==> config.mk <==
export PLATFORM = ihp-sg13g2
export DESIGN_NAME = seq_divider_8bit
export DESIGN_NICKNAME = d
export VERILOG_FILES = /design/src/rtl/seq_divider_8bit.sv
export SDC_FILE = /design/constraint.sdc
export NUM_CORES = 1
export LEC_CHECK = 0
export CORE_MARGIN = 20
export CORE_UTILIZATION = 60
export DETAILED_ROUTE_END_ITERATION = 10
export DONT_BUFFER_PORTS = 1
export PLACE_DENSITY = 0.79
export REMOVE_ABC_BUFFERS = 1
export SYNTH_ARGS = -nofsm -noshare
export SYNTH_HDL_FRONTEND = slang
export SYNTH_SLANG_ARGS = --single-unit
==> constraint.sdc <==
create_clock -name clk -period 1.56 [get_ports clk]
set_input_delay 0.312 -clock clk [delete_from_list [all_inputs] [get_ports clk]]
set_output_delay 0.312 -clock clk [all_outputs]
set_load 0.03 [all_outputs]
==> src/rtl/seq_divider_8bit.sv <==
// Sequential restoring unsigned divider: one quotient bit per clock, start/busy/done handshake.
// Divide-by-zero completes after a single cycle with quotient all ones and remainder = dividend.
module seq_divider_8bit #(
    parameter int WIDTH = 8
) (
    input  logic             clk,
    input  logic             rst,
    input  logic             start,
    input  logic [WIDTH-1:0] dividend,
    input  logic [WIDTH-1:0] divisor,
    output logic [WIDTH-1:0] quotient,
    output logic [WIDTH-1:0] remainder,
    output logic             busy,
    output logic             done,
    output logic             div_by_zero
);

    localparam int CNT_W = $clog2(WIDTH + 1);
    localparam logic [CNT_W-1:0] LAST = CNT_W'(WIDTH);

    typedef enum logic [1:0] {IDLE, RUN, DONE} state_t;

    state_t           state;
    logic [CNT_W-1:0] cnt;
    logic [WIDTH-1:0] p;
    logic [WIDTH-1:0] q;
    logic [WIDTH-1:0] dvs;

    logic [WIDTH:0]   p_shift;
    logic [WIDTH-1:0] p_sub;
    logic             fits;

    // The stored remainder is always below the divisor, so its top bit of the
    // WIDTH+1 bit partial remainder is implicitly zero and only exists in p_shift.
    always_comb begin
        p_shift = {p, q[WIDTH-1]};
        fits    = (p_shift >= {1'b0, dvs});
        p_sub   = p_shift[WIDTH-1:0] - dvs;
    end

    always_ff @(posedge clk or posedge rst) begin
        if (rst) begin
            state       <= IDLE;
            cnt         <= '0;
            p           <= '0;
            q           <= '0;
            dvs         <= '0;
            quotient    <= '0;
            remainder   <= '0;
            busy        <= 1'b0;
            done        <= 1'b0;
            div_by_zero <= 1'b0;
        end else begin
            done <= 1'b0;
            case (state)
                IDLE: begin
                    if (start) begin
                        q     <= dividend;
                        dvs   <= divisor;
                        p     <= '0;
                        cnt   <= '0;
                        busy  <= (divisor != '0);
                        state <= RUN;
                    end
                end
                RUN: begin
                    if (dvs == '0) begin
                        // Zero divisor: q still holds the untouched dividend.
                        quotient    <= '1;
                        remainder   <= q;
                        div_by_zero <= 1'b1;
                        done        <= 1'b1;
                        busy        <= 1'b0;
                        state       <= DONE;
                    end else if (cnt == LAST) begin
                        quotient    <= q;
                        remainder   <= p;
                        div_by_zero <= 1'b0;
                        done        <= 1'b1;
                        busy        <= 1'b0;
                        state       <= DONE;
                    end else begin
                        p   <= fits ? p_sub : p_shift[WIDTH-1:0];
                        q   <= {q[WIDTH-2:0], fits};
                        cnt <= cnt + 1'b1;
                    end
                end
                DONE: begin
                    state <= IDLE;
                end
                default: begin
                    state <= IDLE;
                end
            endcase
        end
    end

endmodule
After elaboration in Yosys (flattened, before gate mapping)

Index checks and enable logic that the tools add are counted.

Output and inout bits: 19
Input port bits: 19
Word-level logic and storage cells: 58
Register bits after elaboration: 49

Reduce and logical (&&, ||, !) cells: 10
Order comparisons: 1
Equality and inequality tests: 6
Mux-type cells: 29
Add/sub/neg operators: 2

Operators with widths:

| cell                                                | number |
|---|---|
| two-way mux 8 bit                                   | 11 |
| case mux 8 bit (2 select lines)                     | 2 |
| two-way mux 4 bit                                   | 3 |
| >= comparator 9 x 8 -> 1 bit                        | 1 |
| zero test 8 bit                                     | 1 |
| case mux 4 bit (2 select lines)                     | 1 |
| nonzero test 8 bit                                  | 1 |
| subtractor 8 bit                                    | 1 |
| two-way mux 1 bit                                   | 7 |
| two-way mux 2 bit                                   | 3 |
| inequality test 2 bit, second input constant        | 3 |
| AND reduction 2 bit                                 | 3 |
| adder 4 x 1 -> 4 bit, second input constant         | 1 |
| equality test 4 bit, second input constant          | 1 |
| case mux 2 bit (2 select lines)                     | 1 |
| AND reduction 4 bit                                 | 1 |
| nonzero test 2 bit                                  | 2 |
| inequality test 3 bit, second input constant        | 1 |
| AND reduction 3 bit                                 | 1 |
| equality test 2 x 1 -> 1 bit, second input constant | 1 |
| zero test 2 bit                                     | 1 |
| case mux 1 bit (2 select lines)                     | 1 |

Longest topological paths before layout

Depth after elaboration: 5
Depth in mapped cells: 9
Gate-level depth less buffers: 7

Worst setup path after synthesis

OpenSTA, ideal clock, no wires.

Path kind: reg-to-reg
Start point: register dvs[5]
End point: register p[5]
Arrival time: 1.237 ns
Period minus slack after synthesis: 1.359 ns
Buffers on the path: 0
Cell stages (with the launch flop): 8
Library setup time: 0.123 ns
Slack: 0.201 ns
Cells stage by stage: dfrbpq_1 > nand2b_2 > and2_1 > a221oi_1 > a22oi_1 > or2_1 > a221oi_1 > nand2b_1

Longest elaborated chain between the ends: 5
Elaborated cells between the ends (all ways): 9

Ends and longest elaborated chain:

| element                                                                 | line   | RTL |
|---|---|---|
| start, declared                                                         | 27     | `logic [WIDTH-1:0] dvs;` |
| start signal, assigned                                                  | 59     | `dvs <= divisor;` |
| subtractor 8 bit / >= comparator 9 x 8 -> 1 bit (equally long branches) | 38, 37 |  |
| two-way mux 8 bit                                                       | 83     | `p <= fits ? p_sub : p_shift[WIDTH-1:0];` |
| two-way mux 8 bit                                                       | 75     | `end else if (cnt == LAST) begin` |
| two-way mux 8 bit                                                       | 67     | `if (dvs == '0) begin` |
| case mux 8 bit (2 select lines)                                         | 55     | `case (state)` |
| end signal, assigned                                                    | 83     |  |
| end, declared                                                           | 25     | `logic [WIDTH-1:0] p;` |

Parallel ways exist; a longest one is shown, timed or not. The select of a mux whose other input is x is not followed.
A chain may end at the register's enable or synchronous reset.

Worst setup path after layout

Start point: register dvs[1]
End point: register cnt[1]

Longest elaborated chain between the ends: 3

Ends and longest elaborated chain:

| element                         | line | RTL |
|---|---|---|
| zero test 8 bit                 | 67   |  |
| inequality test 2 bit (no line) | --   |  |
| AND reduction 4 bit (no line)   | --   |  |
| end signal, assigned            | 85   | `cnt <= cnt + 1'b1;` |
| end, declared                   | 24   | `logic [CNT_W-1:0] cnt;` |

Every way passes these cells.

==> flow_metrics.env <==
export IMPL_status="finished, final reports clean"
export IMPL_cts_buffer_depth=2
export IMPL_ys_seq_area_share_pct=52.4
export IMPL_routedWlPerCell_um=25.2
export IMPL_rsz0062_at_grt="no"
export IMPL_drv_slew=0
export IMPL_dp_hpwl_mm=6.28
export IMPL_ys_flop_type="dfrbpq_1"
export IMPL_grt_max_degree=9
export IMPL_setup_tns_final_ps=0
export IMPL_synthToLayoutAreaGrowth_pct=7.25
export IMPL_diodes=0
export IMPL_yosys_area_share_simple_pct=17.7
export IMPL_viasPerCell=6.38
export IMPL_cts_sinks=49
export IMPL_ys_seq_elements=49
export IMPL_vias=1992
export IMPL_cts_max_level=3
export IMPL_placed_cell_area_mm2=0.00472
export IMPL_end_kind="flip-flop"
export IMPL_crit_path_max_fanout=7
export IMPL_synthXorXnorAreaFrac_pct=4.12
export IMPL_critical_path_required_ps=1670
export IMPL_finalHoldViolations=0
export IMPL_gp_congestion=0.495
export IMPL_drv_fanout=0
export IMPL_tightest_slew_ps=281
export IMPL_antenna_found_initial=0
export IMPL_worstSetupPathType="reg -> reg"
export IMPL_antenna_left=0
export IMPL_yosysUniqueCellTypes=28
export IMPL_final_common_cell="dfrbpq_1"
export IMPL_startpoint_type="flip-flop"
export IMPL_cts_buffers=9
export IMPL_syn_cell_area_mm2=0.00458
export IMPL_grt_pass1_vias=2035
export IMPL_final_cell_mix="dfrbpq_1 (49), o21ai_1 (39), inv_1 (28)"
export IMPL_utilization_pct=68.0
export IMPL_fin_cells=312
export IMPL_drive_gt1_share_pct=7.05
export IMPL_synth_avg_cell_area_um2=16.5
export IMPL_metal3_usage_pct=11.2
export IMPL_grt_overflow=0
export IMPL_port_buffers=0
export IMPL_synth_comb_area_leader="simple AND/OR/NAND/NOR gates"
export IMPL_syn_inst=277
export IMPL_cts_clk_slew_worst_paths_ps=50
export IMPL_initial_core_util_pct=63.4
export IMPL_grt_pass1_wl_mm=12.4
export IMPL_grt_util_all_layers_pct=6.86
export IMPL_clk_latency_ps=230
export IMPL_fin_nets=326
export IMPL_worst_slack_ps=98.5
export IMPL_fp_coreArea_mm2=0.00722
export IMPL_busiest_layer="Metal2"
export IMPL_cap_violations=0
export IMPL_holdBufCountCts=0
export IMPL_finalCritPeriodShare_pct=93.7
export IMPL_fin_area_mm2=0.00491
export IMPL_relSlewSlack_pct=88.8
export IMPL_first_iter_violations=87
export IMPL_fin_worst_skew_ps=8.80
export IMPL_pin_count=38
export IMPL_routed_wl_mm=7.87
export IMPL_drtPass1Iterations=4
export IMPL_p_leak_nw=171
export IMPL_die_h_um=127
export IMPL_n_tap_cell=0
export IMPL_grtUsagemetal2_pct=16.8
export IMPL_dieArea_mm2=0.0162
export IMPL_irDropWorstVdd_v=0.0101
export IMPL_ys_warn_count=1
export IMPL_setup_viol_count_final=0
export IMPL_die_width_um=127
export IMPL_synthMuxAreaShare_pct=4.40
export IMPL_fillers=345
export IMPL_fin_crit_ps=1460
export IMPL_drc=0
export IMPL_arrival_ps=1570
export IMPL_cts_root_buffer="buf_4"
export IMPL_max_freq_mhz=684
export IMPL_place_inst=295
export IMPL_synth_compound_area_share_pct=16.8
export IMPL_post_place_ws_ps=62.3
export IMPL_p_per_area_mw_per_mm2=1090
export IMPL_hp_class="in -> reg"
export IMPL_cts_tree="done"
export IMPL_metal4_usage_pct=0.177
export IMPL_num_rows=22
-- synthesized netlist by cell type (3+ instances only) --
cell	number	share of area (%)
nand2_1	13	2.1
buf_1	13	2.1
nor4_1	4	0.95
xor2_1	4	1.3
nand2b_1	7	1.4
nor2b_1	9	1.8
and2_1	6	1.2
nand3_1	10	2.0
nor2_1	23	3.6
xnor2_1	9	2.9
o21ai_1	39	7.7
and3_1	3	0.83
inv_1	21	2.5
dfrbpq_1	49	52
a221oi_1	3	0.95
mux2_1	10	4.0
a22oi_1	10	2.4
nor3_1	6	1.2
a21oi_1	22	4.4
a21o_1	5	1.4
-- where the power goes --
| group | switching (mW) | internal (mW) |
|---|---|---|
| sequential | 0.555 | 2.55 |
| clock | 0.273 | 0.226 |
| combinational | 0.935 | 0.831 |
| total | 1.76 | 3.61 |
-- area by class of cell --
cell class,count,area [µm²],share of cell area (%)
timing repair buffer,32,243,4.95
multi-input combinational,194,1990,40.4
inverter,21,114,2.33
clock buffer,9,131,2.66
clock inverter,7,38.1,0.775
sequential,49,2400,48.9
-- worst paths after layout --
kind	start	to	slack (ps)	cells after the start
worst min-delay path	divisor[0]	dvs[0]	170	2
worst max register to register	dvs[1]	cnt[1]	100	8
min in group asynchronous	rst	state[0]	390	1
worst max-delay path	dvs[1]	cnt[1]	100	8
max in group asynchronous	rst	done	800	3
worst min register to register	q[1]	q[1]	340	2
-- routing by layer --
| metal | routed length [µm] | share of wire (%) | vias to the layer above |
|---|---|---|---|
| Metal1 | - | - | 1059 |
| Metal2 | 4120 | 52 | 896 |
| Metal3 | 3550 | 45 | 37 |
| Metal4 | 196 | 2.5 | 0 |
| Metal5 | 0 | 0 | - |
-- critical path, stage by stage, from the launching register on --
cell and delay, ps:
dfrbpq_1 230, nor4_1 280, nand2_2 160, buf_1 130
nand3_1 130, buf_1 190, nor2_1 80, o21ai_1 90
o21ai_1 60
-- metrics by stage --
stage / hold WS [ps] / power (mW)
after floorplan: 294 / 4.37
after global placement: 312 / 4.80
after detailed placement: 323 / 4.86
after CTS: 161 / 5.36
after global routing: 150 / 5.68
final: 166 / 5.37
-- flip-flops by register name, summed over array words and instances (netlist names) --
signal       count
dvs              8
quotient         8
remainder        8
div_by_zero      1
state            2
q                8
done             1
busy             1
cnt              4
p                8
-- timing repair --
action                     in CTS  in global routing
setup endpoints to repair       0                 12
setup buffers                   0                  1
gates resized for setup         0                  2
-- logic make-up (layout without fill, tap and decap cells) --
logic type,Yosys count,count (layout)
muxes,11,11
DFF,49,49
xor gates and xnor gates,13,13
buffers and inverters,34,69
and+or+nand+nor,91,91
AOI/OAI and AO/OA,79,79
(Power assumes the default switching activity.)
